This run uses the ASAP7 PDK with modified .lib files. The gates' delay, capacitance and power values were changed, so the results differ from those of the original ASAP7. The other PDK files (.lef, .gds, wire RC) are unchanged.

`src/rtl/qpsk_frame_source.sv`:
```
// Framed QPSK symbol source: preamble, sync word and PN payload on I/Q,
// one symbol every SPS clocks with strobe, phase and frame markers.
module qpsk_frame_source #(
   parameter int unsigned SPS       = 8,
   parameter int unsigned PRE_LEN   = 16,
   parameter int unsigned SYNC_LEN  = 16,
   parameter logic [31:0] SYNC_WORD = 32'h0000_F35A,
   parameter int unsigned PAY_LEN   = 256,
   parameter logic [12:0] GEN_POLY  = 13'b1_0000_1101_0001,
   parameter logic [11:0] SEED_I    = 12'h001,
   parameter logic [11:0] SEED_Q    = 12'h003
) (
   input  logic                     clock_5000,
   input  logic                     reset,
   input  logic                     enable,
   output logic                     sym_i,
   output logic                     sym_q,
   output logic                     sym_strobe,
   output logic [$clog2(SPS)-1:0]   sym_phase,
   output logic                     frame_start,
   output logic                     busy
);

   localparam int unsigned PW   = $clog2(SPS);
   localparam int unsigned MAX1 = (PRE_LEN > SYNC_LEN) ? PRE_LEN : SYNC_LEN;
   localparam int unsigned MAXL = (MAX1 > PAY_LEN) ? MAX1 : PAY_LEN;
   localparam int unsigned CW   = $clog2(MAXL + 1);

   typedef enum logic [1:0] {
      S_IDLE,
      S_PRE,
      S_SYNC,
      S_PAY
   } state_t;

   state_t          state_q, state_d;
   logic [CW-1:0]   cnt_q, cnt_d;
   logic [PW-1:0]   phase_q, phase_d;
   logic [11:0]     li_q, li_d;
   logic [11:0]     lq_q, lq_d;
   logic            si_q, si_d;
   logic            sq_q, sq_d;
   logic            stb_q, stb_d;
   logic            fs_q, fs_d;
   logic            busy_q, busy_d;

   logic            wrap;
   logic [CW-1:0]   cnt_n;
   logic [4:0]      sidx;

   function automatic logic [11:0] lfsr_step(input logic [11:0] v);
      return {v[10:0], 1'b0} ^ (v[11] ? GEN_POLY[11:0] : 12'h000);
   endfunction

   assign wrap  = (phase_q == PW'(SPS - 1));
   assign cnt_n = cnt_q + CW'(1);
   assign sidx  = 5'(SYNC_LEN - 1) - 5'(cnt_n);

   always_comb begin
      state_d = state_q;
      cnt_d   = cnt_q;
      phase_d = phase_q;
      li_d    = li_q;
      lq_d    = lq_q;
      si_d    = si_q;
      sq_d    = sq_q;
      stb_d   = 1'b0;
      fs_d    = 1'b0;
      busy_d  = busy_q;
      unique case (state_q)
         S_IDLE: begin
            si_d    = 1'b0;
            sq_d    = 1'b0;
            phase_d = '0;
            busy_d  = 1'b0;
            if (enable) begin
               state_d = S_PRE;
               cnt_d   = '0;
               si_d    = 1'b1;
               stb_d   = 1'b1;
               fs_d    = 1'b1;
               busy_d  = 1'b1;
            end
         end
         S_PRE: begin
            phase_d = phase_q + PW'(1);
            if (wrap) begin
               phase_d = '0;
               stb_d   = 1'b1;
               if (cnt_q == CW'(PRE_LEN - 1)) begin
                  state_d = S_SYNC;
                  cnt_d   = '0;
                  si_d    = SYNC_WORD[SYNC_LEN-1];
                  sq_d    = SYNC_WORD[SYNC_LEN-1];
               end else begin
                  cnt_d = cnt_n;
                  si_d  = ~cnt_n[0];
                  sq_d  = cnt_n[0];
               end
            end
         end
         S_SYNC: begin
            phase_d = phase_q + PW'(1);
            if (wrap) begin
               phase_d = '0;
               stb_d   = 1'b1;
               if (cnt_q == CW'(SYNC_LEN - 1)) begin
                  state_d = S_PAY;
                  cnt_d   = '0;
                  si_d    = li_q[11];
                  sq_d    = lq_q[11];
                  li_d    = lfsr_step(li_q);
                  lq_d    = lfsr_step(lq_q);
               end else begin
                  cnt_d = cnt_n;
                  si_d  = SYNC_WORD[sidx];
                  sq_d  = SYNC_WORD[sidx];
               end
            end
         end
         S_PAY: begin
            phase_d = phase_q + PW'(1);
            if (wrap) begin
               phase_d = '0;
               stb_d   = 1'b1;
               if (cnt_q == CW'(PAY_LEN - 1)) begin
                  // seeds reload so every frame repeats the same payload
                  li_d  = SEED_I;
                  lq_d  = SEED_Q;
                  cnt_d = '0;
                  if (enable) begin
                     state_d = S_PRE;
                     si_d    = 1'b1;
                     sq_d    = 1'b0;
                     fs_d    = 1'b1;
                  end else begin
                     state_d = S_IDLE;
                     si_d    = 1'b0;
                     sq_d    = 1'b0;
                     stb_d   = 1'b0;
                     busy_d  = 1'b0;
                  end
               end else begin
                  cnt_d = cnt_n;
                  si_d  = li_q[11];
                  sq_d  = lq_q[11];
                  li_d  = lfsr_step(li_q);
                  lq_d  = lfsr_step(lq_q);
               end
            end
         end
      endcase
   end

   always_ff @(posedge clock_5000) begin
      if (!reset) begin
         state_q <= S_IDLE;
         cnt_q   <= '0;
         phase_q <= '0;
         li_q    <= SEED_I;
         lq_q    <= SEED_Q;
         si_q    <= 1'b0;
         sq_q    <= 1'b0;
         stb_q   <= 1'b0;
         fs_q    <= 1'b0;
         busy_q  <= 1'b0;
      end else begin
         state_q <= state_d;
         cnt_q   <= cnt_d;
         phase_q <= phase_d;
         li_q    <= li_d;
         lq_q    <= lq_d;
         si_q    <= si_d;
         sq_q    <= sq_d;
         stb_q   <= stb_d;
         fs_q    <= fs_d;
         busy_q  <= busy_d;
      end
   end

   assign sym_i       = si_q;
   assign sym_q       = sq_q;
   assign sym_strobe  = stb_q;
   assign sym_phase   = phase_q;
   assign frame_start = fs_q;
   assign busy        = busy_q;

endmodule
```
`config.mk`:
```
export PLATFORM = asap7
export DESIGN_NAME = qpsk_frame_source
export DESIGN_NICKNAME = d
export VERILOG_FILES = /design/src/rtl/qpsk_frame_source.sv
export SDC_FILE = /design/constraint.sdc
export NUM_CORES = 1
export LEC_CHECK = 0
export BUFFER_PORTS_ARGS = -buffer_cell BUFx2_ASAP7_75t_R
export CORE_MARGIN = 1
export CORE_UTILIZATION = 60
export CORNER = TC
export CTS_CLUSTER_DIAMETER = 10
export CTS_CLUSTER_SIZE = 8
export DETAILED_ROUTE_END_ITERATION = 10
export PLACE_DENSITY = 0.86
export SYNTH_ARGS = -nofsm -noshare
export SYNTH_HDL_FRONTEND = slang
export SYNTH_SLANG_ARGS = --single-unit
export TC_NLDM_LIB_FILES = /design/modified/asap7sc7p5t_AO_RVT_TT_nldm_211120.lib /design/modified/asap7sc7p5t_INVBUF_RVT_TT_nldm_220122.lib /design/modified/asap7sc7p5t_OA_RVT_TT_nldm_211120.lib /design/modified/asap7sc7p5t_SIMPLE_RVT_TT_nldm_211120.lib /design/modified/asap7sc7p5t_SEQ_RVT_TT_nldm_220123.lib
```
`constraint.sdc`:
```
# times in ps, capacitances in fF
create_clock -name clock_5000 -period 370 [get_ports clock_5000]
set_clock_uncertainty 15 [all_clocks]
set_input_delay 55.5 -clock clock_5000 [delete_from_list [all_inputs] [get_ports clock_5000]]
set_output_delay 55.5 -clock clock_5000 [all_outputs]
set_load 1 [all_outputs]
```
`asap7_excerpts/config.mk`:
```
# From asap7/config.mk (excerpt)
# A value set with ?= is a default, which the design's own settings replace.
export DONT_USE_CELLS          = *x1p*_ASAP7* *xp*_ASAP7*
export DONT_USE_CELLS          += SDF* ICG*
export IO_PLACER_H             ?= M4
export IO_PLACER_V             ?= M5
export MIN_ROUTING_LAYER       ?= M2
export MIN_CLK_ROUTING_LAYER   ?= M4
export MAX_ROUTING_LAYER       ?= M7
```
`asap7_excerpts/tech.lef`:
```
# From asap7/lef/asap7_tech_1x_201209.lef (excerpt)
LAYER M2
  TYPE ROUTING ;
  DIRECTION HORIZONTAL ;
  WIDTH 0.018 ;
  PITCH 0.045 0.036 ;
END M2
LAYER M3
  TYPE ROUTING ;
  DIRECTION VERTICAL ;
  PITCH 0.036 ;
  WIDTH 0.018 ;
END M3
LAYER M4
  TYPE ROUTING ;
  DIRECTION HORIZONTAL ;
  PITCH 0.048 ;
  WIDTH 0.024 ;
END M4
LAYER M5
  TYPE ROUTING ;
  DIRECTION VERTICAL ;
  PITCH 0.048 ;
  WIDTH 0.024 ;
END M5
LAYER M6
  TYPE ROUTING ;
  DIRECTION HORIZONTAL ;
  PITCH 0.064 ;
  WIDTH 0.032 ;
END M6
LAYER M7
  TYPE ROUTING ;
  DIRECTION VERTICAL ;
  PITCH 0.064 ;
  WIDTH 0.032 ;
  TYPE ROUTING ;
  DIRECTION VERTICAL ;
END M7
# From asap7/lef/asap7sc7p5t_28_R_1x_220121a.lef (excerpt)
SITE asap7sc7p5t
  CLASS CORE ;
  SIZE 0.054 BY 0.270 ;
END asap7sc7p5t
```
`asap7_excerpts/setRC.tcl`:
```
# From asap7/setRC.tcl (excerpt)
# kohm/um and fF/um, for estimates until the routed wires are extracted.
set_layer_rc -layer M2 -resistance 4.62311E-02 -capacitance 1.84542E-01
set_layer_rc -layer M3 -resistance 3.63251E-02 -capacitance 1.53955E-01
set_layer_rc -layer M4 -resistance 2.03083E-02 -capacitance 1.89434E-01
set_layer_rc -layer M5 -resistance 1.93005E-02 -capacitance 1.71593E-01
set_layer_rc -layer M6 -resistance 1.18619E-02 -capacitance 1.76146E-01
set_layer_rc -layer M7 -resistance 1.25311E-02 -capacitance 1.47030E-01
set_wire_rc -signal -resistance 3.23151E-02 -capacitance 1.73323E-01
set_wire_rc -clock -resistance 5.13971E-02 -capacitance 1.44549E-01
```
`asap7_excerpts/modified/cells.lib`:
```
/* Modified .lib (not the original ASAP7 values) */
/* Excerpt of the modified library that the flow read. Cells: for some kinds of gate, the type with
   the most instances after synthesis. It also covers part of the worst setup path after synthesis.
   Some of that path's arcs have their delay table, with only the index points near the path's slews
   and loads. Where several tables fit an arc's edges, the slowest sets its delay; tables that set
   no delay on this path are left out. The other tables are samples, cut to their first index
   points. Units and nominal conditions, the same in each file, are given once. Everything else is
   left out. */
/* /design/modified/asap7sc7p5t_AO_RVT_TT_nldm_211120.lib (modified) */
library (asap7sc7p5t_AO_RVT_TT_nldm_211120) {
  delay_model : table_lookup;
  capacitive_load_unit (1,ff);
  leakage_power_unit : "1pW";
  time_unit : "1ps";
  voltage_unit : "1V";
  nom_voltage : 0.7;
  lu_table_template (delay_template_7x7_x1) {
    variable_1 : input_net_transition;
    variable_2 : total_output_net_capacitance;
  }
  power_lut_template (power_template_7x7_x1) {
    variable_1 : input_transition_time;
    variable_2 : total_output_net_capacitance;
  }
  cell (AO222x2_ASAP7_75t_R) {
    area : 0.17496;
    pin (Y) {
      direction : output;
      function : "(A1 * A2) + (B1 * B2) + (C1 * C2)";
      timing () {
        related_pin : "B1";
        timing_sense : positive_unate;
        timing_type : combinational;
        when : "(A1 * !A2 * B2 * !C1 * !C2)";
        cell_rise (delay_template_7x7_x1) {
          index_1 ("5, 10, 20, 40");
          index_2 ("1.44, 2.88, 5.76");
          values ( \
            "16.9486, 19.6208, 24.1069", \
            "17.9507, 20.619, 25.1064", \
            "20.1779, 22.8392, 27.3202", \
            "24.3664, 26.9337, 31.4254" \
          );
        }
      }
    }
    pin (A1) {
      direction : input;
      capacitance : 0.389051;
      rise_capacitance : 0.383942;
      fall_capacitance : 0.389051;
    }
    pin (A2) {
      direction : input;
      capacitance : 0.365413;
      rise_capacitance : 0.365409;
      fall_capacitance : 0.365413;
    }
    pin (B1) {
      direction : input;
      capacitance : 0.386523;
      rise_capacitance : 0.381812;
      fall_capacitance : 0.386523;
    }
    pin (B2) {
      direction : input;
      capacitance : 0.354323;
      rise_capacitance : 0.354323;
      fall_capacitance : 0.353428;
    }
    pin (C1) {
      direction : input;
      capacitance : 0.418292;
      rise_capacitance : 0.418292;
      fall_capacitance : 0.417653;
    }
    pin (C2) {
      direction : input;
      capacitance : 0.387509;
      rise_capacitance : 0.387509;
      fall_capacitance : 0.382403;
    }
  }
  cell (AOI21x1_ASAP7_75t_R) {
    area : 0.11664;
    leakage_power () {
      value : 167.586;
    }
    pin (Y) {
      direction : output;
      function : "(!A1 * !B) + (!A2 * !B)";
      internal_power () {
        related_pin : "B";
        when : "(!A1 * !A2)";
        rise_power (power_template_7x7_x1) {
          index_1 ("5, 10, 20");
          index_2 ("0.36, 0.72");
          values ( \
            "0.324681, 0.329733", \
            "0.317327, 0.323611", \
            "0.316992, 0.316914" \
          );
        }
      }
    }
    pin (A1) {
      direction : input;
      capacitance : 0.789889;
      rise_capacitance : 0.780169;
      fall_capacitance : 0.789889;
    }
    pin (A2) {
      direction : input;
      capacitance : 0.683935;
      rise_capacitance : 0.683935;
      fall_capacitance : 0.68335;
    }
    pin (B) {
      direction : input;
      capacitance : 0.805403;
      rise_capacitance : 0.805403;
      fall_capacitance : 0.804004;
    }
  }
}
/* /design/modified/asap7sc7p5t_INVBUF_RVT_TT_nldm_220122.lib (modified) */
library (asap7sc7p5t_INVBUF_RVT_TT_nldm_211120) {
  lu_table_template (delay_template_7x7_x1) {
    variable_1 : input_net_transition;
    variable_2 : total_output_net_capacitance;
  }
  cell (BUFx2_ASAP7_75t_R) {
    area : 0.0729;
    leakage_power () {
      value : 328.787;
    }
    pin (Y) {
      direction : output;
      function : "A";
    }
    pin (A) {
      direction : input;
      capacitance : 0.36331;
      rise_capacitance : 0.36331;
      fall_capacitance : 0.363276;
    }
  }
  cell (BUFx6f_ASAP7_75t_R) {
    area : 0.1458;
    pin (Y) {
      direction : output;
      function : "A";
      timing () {
        related_pin : "A";
        timing_sense : positive_unate;
        timing_type : combinational;
        cell_fall (delay_template_7x7_x1) {
          index_1 ("20, 40");
          index_2 ("2.88, 5.76");
          values ( \
            "26.5755, 29.3486", \
            "34.0921, 37.0029" \
          );
        }
      }
    }
    pin (A) {
      direction : input;
      capacitance : 0.817952;
      rise_capacitance : 0.817149;
      fall_capacitance : 0.817952;
    }
  }
  cell (INVx1_ASAP7_75t_R) {
    area : 0.04374;
    leakage_power () {
      value : 79.2961;
    }
    pin (Y) {
      direction : output;
      function : "!A";
      timing () {
        related_pin : "A";
        timing_sense : negative_unate;
        timing_type : combinational;
        cell_rise (delay_template_7x7_x1) {
          index_1 ("5, 10");
          index_2 ("0.72, 1.44");
          values ( \
            "6.69994, 9.54601", \
            "8.43838, 11.2674" \
          );
        }
      }
    }
    pin (A) {
      direction : input;
      capacitance : 0.570334;
      rise_capacitance : 0.570334;
      fall_capacitance : 0.570075;
    }
  }
}
/* /design/modified/asap7sc7p5t_OA_RVT_TT_nldm_211120.lib (modified) */
library (asap7sc7p5t_OA_RVT_TT_nldm_211120) {
  lu_table_template (delay_template_7x7_x1) {
    variable_1 : input_net_transition;
    variable_2 : total_output_net_capacitance;
  }
  cell (OA211x2_ASAP7_75t_R) {
    area : 0.11664;
    pin (Y) {
      direction : output;
      function : "(A1 * B * C) + (A2 * B * C)";
      timing () {
        related_pin : "A2";
        timing_sense : positive_unate;
        timing_type : combinational;
        cell_rise (delay_template_7x7_x1) {
          index_1 ("5, 10");
          index_2 ("1.44, 2.88, 5.76");
          values ( \
            "30.7442, 35.6986, 43.9843", \
            "32.3323, 37.2977, 45.5746" \
          );
        }
      }
    }
    pin (A1) {
      direction : input;
      capacitance : 0.341664;
      rise_capacitance : 0.338186;
      fall_capacitance : 0.341664;
    }
    pin (A2) {
      direction : input;
      capacitance : 0.361836;
      rise_capacitance : 0.361656;
      fall_capacitance : 0.361836;
    }
    pin (B) {
      direction : input;
      capacitance : 0.275668;
      rise_capacitance : 0.275668;
      fall_capacitance : 0.271284;
    }
    pin (C) {
      direction : input;
      capacitance : 0.283118;
      rise_capacitance : 0.283118;
      fall_capacitance : 0.277099;
    }
  }
  cell (OA21x2_ASAP7_75t_R) {
    area : 0.10206;
    leakage_power () {
      value : 449.89;
    }
    pin (Y) {
      direction : output;
      function : "(A1 * B) + (A2 * B)";
    }
    pin (A1) {
      direction : input;
      capacitance : 0.388279;
      rise_capacitance : 0.383001;
      fall_capacitance : 0.388279;
    }
    pin (A2) {
      direction : input;
      capacitance : 0.409424;
      rise_capacitance : 0.408747;
      fall_capacitance : 0.409424;
    }
    pin (B) {
      direction : input;
      capacitance : 0.400858;
      rise_capacitance : 0.400858;
      fall_capacitance : 0.395578;
    }
  }
}
/* /design/modified/asap7sc7p5t_SIMPLE_RVT_TT_nldm_211120.lib (modified) */
library (asap7sc7p5t_SIMPLE_RVT_TT_nldm_211120) {
  lu_table_template (delay_template_7x7_x1) {
    variable_1 : input_net_transition;
    variable_2 : total_output_net_capacitance;
  }
  power_lut_template (power_template_7x7_x1) {
    variable_1 : input_transition_time;
    variable_2 : total_output_net_capacitance;
  }
  cell (AND3x1_ASAP7_75t_R) {
    area : 0.08748;
    leakage_power () {
      value : 154.163;
    }
    pin (Y) {
      direction : output;
      function : "(A * B * C)";
      timing () {
        related_pin : "A";
        timing_sense : positive_unate;
        timing_type : combinational;
        cell_rise (delay_template_7x7_x1) {
          index_1 ("5, 10, 20");
          index_2 ("0.72, 1.44, 2.88");
          values ( \
            "23.2174, 27.2267, 34.0835", \
            "24.5909, 28.6504, 35.4284", \
            "27.629, 31.5718, 38.4165" \
          );
        }
      }
    }
    pin (A) {
      direction : input;
      capacitance : 0.513087;
      rise_capacitance : 0.512519;
      fall_capacitance : 0.513087;
    }
    pin (B) {
      direction : input;
      capacitance : 0.481123;
      rise_capacitance : 0.481123;
      fall_capacitance : 0.470758;
    }
    pin (C) {
      direction : input;
      capacitance : 0.480492;
      rise_capacitance : 0.480492;
      fall_capacitance : 0.469171;
    }
  }
  cell (NAND2x1_ASAP7_75t_R) {
    area : 0.08748;
    leakage_power () {
      value : 110.395;
    }
    pin (Y) {
      direction : output;
      function : "(!A) + (!B)";
      timing () {
        related_pin : "A";
        timing_sense : negative_unate;
        timing_type : combinational;
        cell_rise (delay_template_7x7_x1) {
          index_1 ("5, 10, 20, 40");
          index_2 ("0.72, 1.44");
          values ( \
            "8.09414, 10.4062", \
            "9.43215, 11.8201", \
            "12.2855, 14.6285", \
            "16.6386, 19.7498" \
          );
        }
      }
    }
    pin (A) {
      direction : input;
      capacitance : 0.70303;
      rise_capacitance : 0.70303;
      fall_capacitance : 0.677319;
    }
    pin (B) {
      direction : input;
      capacitance : 0.703135;
      rise_capacitance : 0.702079;
      fall_capacitance : 0.703135;
    }
  }
  cell (NOR2x1_ASAP7_75t_R) {
    area : 0.08748;
    leakage_power () {
      value : 112.426;
    }
    pin (Y) {
      direction : output;
      function : "(!A * !B)";
      timing () {
        related_pin : "A";
        timing_sense : negative_unate;
        timing_type : combinational;
        cell_rise (delay_template_7x7_x1) {
          index_1 ("5, 10");
          index_2 ("0.72, 1.44, 2.88");
          values ( \
            "9.30614, 12.1194, 17.6615", \
            "10.8138, 13.6492, 19.2202" \
          );
        }
      }
    }
    pin (A) {
      direction : input;
      capacitance : 0.730993;
      rise_capacitance : 0.703532;
      fall_capacitance : 0.730993;
    }
    pin (B) {
      direction : input;
      capacitance : 0.742541;
      rise_capacitance : 0.742541;
      fall_capacitance : 0.740738;
    }
  }
  cell (OR3x1_ASAP7_75t_R) {
    area : 0.08748;
    leakage_power () {
      value : 143.24;
    }
    pin (Y) {
      direction : output;
      function : "(A) + (B) + (C)";
      internal_power () {
        related_pin : "C";
        rise_power (power_template_7x7_x1) {
          index_1 ("5, 10, 20");
          index_2 ("0.72, 1.44, 2.88");
          values ( \
            "0.0743808, 0.0774928, 0.0801778", \
            "0.0716383, 0.0746925, 0.0778647", \
            "0.0687839, 0.071172, 0.0737819" \
          );
        }
      }
    }
    pin (A) {
      direction : input;
      capacitance : 0.490952;
      rise_capacitance : 0.490952;
      fall_capacitance : 0.489212;
    }
    pin (B) {
      direction : input;
      capacitance : 0.459041;
      rise_capacitance : 0.449647;
      fall_capacitance : 0.459041;
    }
    pin (C) {
      direction : input;
      capacitance : 0.459279;
      rise_capacitance : 0.449008;
      fall_capacitance : 0.459279;
    }
  }
  cell (OR5x1_ASAP7_75t_R) {
    area : 0.11664;
    pin (Y) {
      direction : output;
      function : "(A) + (B) + (C) + (D) + (E)";
      timing () {
        related_pin : "D";
        timing_sense : positive_unate;
        timing_type : combinational;
        cell_fall (delay_template_7x7_x1) {
          index_1 ("10, 20, 40");
          index_2 ("0.72, 1.44");
          values ( \
            "57.2824, 62.962", \
            "59.8085, 65.4657", \
            "64.2451, 69.9189" \
          );
        }
      }
    }
    pin (A) {
      direction : input;
      capacitance : 0.428829;
      rise_capacitance : 0.428829;
      fall_capacitance : 0.427697;
    }
    pin (B) {
      direction : input;
      capacitance : 0.389824;
      rise_capacitance : 0.380269;
      fall_capacitance : 0.389824;
    }
    pin (C) {
      direction : input;
      capacitance : 0.388445;
      rise_capacitance : 0.378617;
      fall_capacitance : 0.388445;
    }
    pin (D) {
      direction : input;
      capacitance : 0.388968;
      rise_capacitance : 0.379344;
      fall_capacitance : 0.388968;
    }
    pin (E) {
      direction : input;
      capacitance : 0.419934;
      rise_capacitance : 0.409612;
      fall_capacitance : 0.419934;
    }
  }
  cell (XOR2x2_ASAP7_75t_R) {
    area : 0.16038;
    leakage_power () {
      value : 579.094;
    }
    pin (Y) {
      direction : output;
      function : "(A * !B) + (!A * B)";
      timing () {
        related_pin : "A";
        timing_sense : positive_unate;
        timing_type : combinational;
        when : "!B";
        cell_rise (delay_template_7x7_x1) {
          index_1 ("5, 10, 20");
          index_2 ("1.44, 2.88");
          values ( \
            "24.1892, 28.2916", \
            "25.4559, 29.5555", \
            "27.8047, 31.8852" \
          );
        }
      }
    }
    pin (A) {
      direction : input;
      capacitance : 0.653794;
      rise_capacitance : 0.595794;
      fall_capacitance : 0.653794;
    }
    pin (B) {
      direction : input;
      capacitance : 0.690142;
      rise_capacitance : 0.690142;
      fall_capacitance : 0.684679;
    }
  }
}
/* /design/modified/asap7sc7p5t_SEQ_RVT_TT_nldm_220123.lib (modified) */
library (asap7sc7p5t_SEQ_RVT_TT_nldm_220123) {
  lu_table_template (delay_template_7x7) {
    variable_1 : input_net_transition;
    variable_2 : total_output_net_capacitance;
  }
  power_lut_template (passive_power_template_7x1) {
    variable_1 : input_transition_time;
  }
  cell (DFFHQNx1_ASAP7_75t_R) {
    area : 0.2916;
    leakage_power () {
      value : 447.987;
    }
    pin (QN) {
      direction : output;
      function : "IQN";
      timing () {
        related_pin : "CLK";
        timing_sense : non_unate;
        timing_type : rising_edge;
        cell_fall (delay_template_7x7) {
          index_1 ("5, 10, 20");
          index_2 ("0.72, 1.44, 2.88");
          values ( \
            "53.1139, 59.236, 68.9655", \
            "55.1483, 61.2688, 70.9992", \
            "58.9758, 65.0981, 74.8265" \
          );
        }
      }
    }
    pin (CLK) {
      direction : input;
      capacitance : 0.441504;
      rise_capacitance : 0.441254;
      fall_capacitance : 0.441504;
      internal_power () {
        when : "(!D * !QN)";
        fall_power (passive_power_template_7x1) {
          index_1 ("5, 10, 20");
          values ( \
            "0.625482, 0.621741, 0.615312" \
          );
        }
      }
    }
    pin (D) {
      direction : input;
      capacitance : 0.519704;
      rise_capacitance : 0.519704;
      fall_capacitance : 0.516807;
    }
    ff (IQN,IQNN) {
      clocked_on : "CLK";
      next_state : "!D";
    }
  }
}
```
Results with the modified .lib:
[The excerpt's cells in the synthesized netlist]
Cells by type
  DFFHQNx1: count 43, total area 12.539 um^2
  BUFx2: count 25, total area 1.822 um^2
  OR3x1: count 21, total area 1.837 um^2
  INVx1: count 20, total area 0.875 um^2
  AOI21x1: count 18, total area 2.100 um^2
  AND3x1: count 18, total area 1.575 um^2
  NOR2x1: count 16, total area 1.400 um^2
  OA21x2: count 13, total area 1.327 um^2
  NAND2x1: count 13, total area 1.137 um^2
  XOR2x2: count 8, total area 1.283 um^2
  OA211x2: count 4, total area 0.467 um^2
  BUFx6f: count 3, total area 0.437 um^2
  OR5x1: count 3, total area 0.350 um^2
  AO222x2: count 1, total area 0.175 um^2
  other types (18): count 59, total area 6.707 um^2
  all cells: count 265, total area 34.030 um^2

[Cell delays on the worst setup path before layout]
No wires, ideal clock.
Launch
  path kind: flip-flop to flip-flop
  launch clock arrival: 0.0 ps
Arc by arc
  DFFHQNx1: pins CLK -> QN, edges rise -> fall, slew at the input 0.0 ps, output load 0.82 fF, cell delay 51.9 ps, output arrival 51.9 ps
  BUFx6f: pins A -> Y, edges fall -> fall, slew at the input 22.9 ps, output load 3.35 fF, cell delay 28.1 ps, output arrival 80.0 ps
  OR5x1: pins C -> Y, edges fall -> fall, slew at the input 11.0 ps, output load 1.72 fF, cell delay 62.8 ps, output arrival 142.9 ps
  OR5x1: pins D -> Y, edges fall -> fall, slew at the input 29.4 ps, output load 0.43 fF, cell delay 59.6 ps, output arrival 202.5 ps
  BUFx3: pins A -> Y, edges fall -> fall, slew at the input 17.5 ps, output load 4.91 fF, cell delay 32.4 ps, output arrival 234.9 ps
  NAND2x1: pins A -> Y, edges fall -> rise, slew at the input 19.6 ps, output load 1.01 fF, cell delay 13.1 ps, output arrival 248.1 ps
  AO222x2: pins B1 -> Y, edges rise -> rise, slew at the input 14.0 ps, output load 0.36 fF, cell delay 16.8 ps, output arrival 264.9 ps
  OA211x2: pins A2 -> Y, edges rise -> rise, slew at the input 6.3 ps, output load 0.36 fF, cell delay 27.5 ps, output arrival 292.4 ps
  BUFx2: pins A -> Y, edges rise -> rise, slew at the input 11.8 ps, output load 0.52 fF, cell delay 21.8 ps, output arrival 314.1 ps
At the end point
  arrival: 314.1 ps
  data required time: 334.4 ps
  slack: 20.2 ps

Results with the modified .lib:
==> results_dict.tcl <==
set metrics [dict create \
    status "finished clean" \
    cts_tree "done" \
    final_util 0.648 \
    layout_common_cells "DFFHQNx1 (43), OR3x1 (21), INVx1 (20)" \
    core_um2 54.3 \
    cts.sinks 43 \
    wl_m4_um 41 \
    viasPerCell 6.79 \
    wl_per_cell_um 1.60 \
    power.share.combinational 0.123 \
    cpPeakStageDelay_ps 75 \
    power_density_mw_per_mm2 7220 \
    path_max_fanout 16 \
    cap_violations 0 \
    critPathTopFamily "simple AND/OR/NAND/NOR gates" \
    cts_inserted_buffers 5 \
    max_slew_margin 0.574 \
    drv_slew 0 \
    cp_cell_sequence "OR5x1 > OR3x2 > NOR3x1 > OR3x1 > AO21x1" \
    die_w_um 9.53 \
    worstSetupPathDepth 5 \
    reg2reg_slack_ps 36 \
    final_common_cell "DFFHQNx1" \
    timing.rr.start "cnt_q[1]" \
    setup_viol 0 \
    r2r-end "li_q[0]" \
    grt_pass1_wl_um 848 \
    p_sw_w 0.0000650 \
    crit_slowest_cell "DFFHQNx1" \
    m3_length_um 239 \
    synth_seq_cells 43 \
    insertedDiodeCount 0 \
    max_freq_mhz 3000 \
    crit_path_start_kind "register" \
    clkLatencyLatePin_ps 69 \
    endpoint "li_q[0]" \
    port_buffers 10 \
    wirelength_um 500 \
    cp.arrival_ps 374 \
    vdd_drop_max_v 0.00162 \
    netlist_area_um2 34.0 \
    final.setup.worst_slack_ps 36.4 \
    place_ws_ps 46.1 \
    final_hold_viol_count 0 \
    synth_warnings 1 \
    area_growth_pct 3.51 \
    cp.buffers_inverters 0 \
    setup_tns_ps 0 \
    power_leakage_nw 61.3 \
    n_fill_cell 274 \
    firstDrtPassIters 2 \
    fp.dieArea_um2 90.8 \
    ant_nets 0 \
    layout.nets 260 \
    syn_area_per_cell_um2 0.128 \
    clock_power_share 0.250 \
    place_congestion 0.521 \
    crit_path_start "cnt_q[1]" \
    swShare 0.255 \
    setup.worst_path.end_class "register" \
    grt-ovfl-total 0 \
    grt_pass1_vias 1930 \
    worstMarginPinSlew_ps 136 \
    drc_errors 0 \
    rows 27 \
    worstSetupPathType "register to register" \
    async_reset_ff_frac 0 \
    period_share 0.902 \
    initial_core_util 0.626 \
    vias 2118 \
    dr.max_layer_used "M5" \
    fin_crit_ps 334 \
    die_h_um 9.53 \
    htree_levels 2 \
    hpwl_um 357 \
    path_clk_slew_ps 53 \
    rsz0062_at_grt "false" \
    worstPathRequired_ps 410 \
    grt_usage 0.0730 \
    cts-resized-gates 0 \
    ys.flop_type "DFFHQNx1" \
    syn_nets 268 \
    power_frac_seq 0.626 \
    clock_path_buffers 2 \
    grt_max_degree 27 \
    ys_types 32 \
    wl_m2_um 213 \
    synthCells 265 \
    ff2ff_path_depth 5 \
    drive_gt1_frac 0.302 \
    io_pins 11 \
    p_int_w 0.000189 \
    hold_class "primary input to register" \
    cts-root-buf "BUFx2" \
    synth.yosys.seq_area_share 0.368 \
    drt_first_iter_violations 57 \
]
[per-stage QoR]
step | cell area [um2] | hold slack (ps) | power [W] | instances
floorplan | 34.0 | 48.8 | 0.000194 | 265
global placement | 34.6 | 49.7 | 0.000197 | 303
detailed placement | 34.6 | 50.2 | 0.000198 | 303
CTS | 35.2 | 10.3 | 0.000254 | 312
global route | 35.2 | 8.54 | 0.000260 | 312
finish | 35.2 | 12.6 | 0.000254 | 312
[power groups by stage]
stage	sequential, W	combinational (W)	clock, W
after global routing	0.000160	0.0000332	0.0000674
after global placement	0.000166	0.0000308	0
after floorplan	0.000164	0.0000301	0
after detailed placement	0.000166	0.0000313	0
after CTS	0.000159	0.0000315	0.0000633
final	0.000159	0.0000314	0.0000636
[cell families after synthesis]
group,synth area share
XOR/XNOR,0.0660
buffers and inverters,0.104
flip-flops,0.368
AND/OR/NAND/NOR,0.276
AO/OA/AOI/OAI,0.186
[worst min-delay path by stage]
stage	start	endpoint	depth (start not counted)	slack, ps
5_1_grt	enable	frame_start	3	9
2_1_floorplan	li_q[9]	li_q[9]	3	49
3_3_place_gp	li_q[0]	li_q[0]	2	50
6_report	reset	lq_q[1]	2	13
3_5_place_dp	li_q[0]	li_q[0]	2	50
4_1_cts	reset	lq_q[1]	2	10
[layer usage]
metal,GRT usage,vias up
M4,0.0243,7
M2,0.176,1146
M3,0.138,104
M7,0,-
M6,0,0
M5,0.0187,0
M1,-,861
[flip-flops by register name, indices dropped and copies added, names as in the netlist]
signal and count:
busy 1, cnt_q 9, frame_start 1, li_q 12, lq_q 12, state_q 2, sym_i 1, sym_phase 3
sym_q 1, sym_strobe 1
[worst reg2reg max path, stage by stage, from the launching register on]
cell	delay, ps
DFFHQNx1	75
OR5x1	73
OR3x2	55
NOR3x1	51
OR3x1	40
AO21x1	13
[synth_stat cells (4+ instances only)]
| cell type | number | area (um2) |
|---|---|---|
| AND2x2 | 6 | 0.525 |
| AND3x1 | 18 | 1.57 |
| AO21x1 | 7 | 0.612 |
| AOI21x1 | 18 | 2.10 |
| BUFx2 | 25 | 1.82 |
| DFFHQNx1 | 43 | 12.5 |
| INVx1 | 20 | 0.875 |
| NAND2x1 | 13 | 1.14 |
| NOR2x1 | 16 | 1.40 |
| OA211x2 | 4 | 0.467 |
| OA21x2 | 13 | 1.33 |
| OAI21x1 | 6 | 0.700 |
| OR2x2 | 12 | 1.05 |
| OR3x1 | 21 | 1.84 |
| OR4x1 | 4 | 0.408 |
| XNOR2x2 | 6 | 0.962 |
| XOR2x2 | 8 | 1.28 |
[what timing repair did]
item / in CTS / in global routing
hold buffers: 1 / 0
setup buffers: 0 / 0
hold endpoints to repair: 2 / 0
endpoints found under the setup margin: 0 / 0
[cell type report]
cell class / instances / area (um2) / area share
Multi-Input combinational cell: 170 / 18.0 / 0.510
Sequential cell: 43 / 12.5 / 0.356
Timing Repair Buffer: 17 / 1.68 / 0.0476
Tap cell: 54 / 1.57 / 0.0447
Inverter: 20 / 0.875 / 0.0248
Clock buffer: 5 / 0.365 / 0.0103
Clock inverter: 3 / 0.233 / 0.00662
Note: power is estimated with default switching activity, not from simulation.
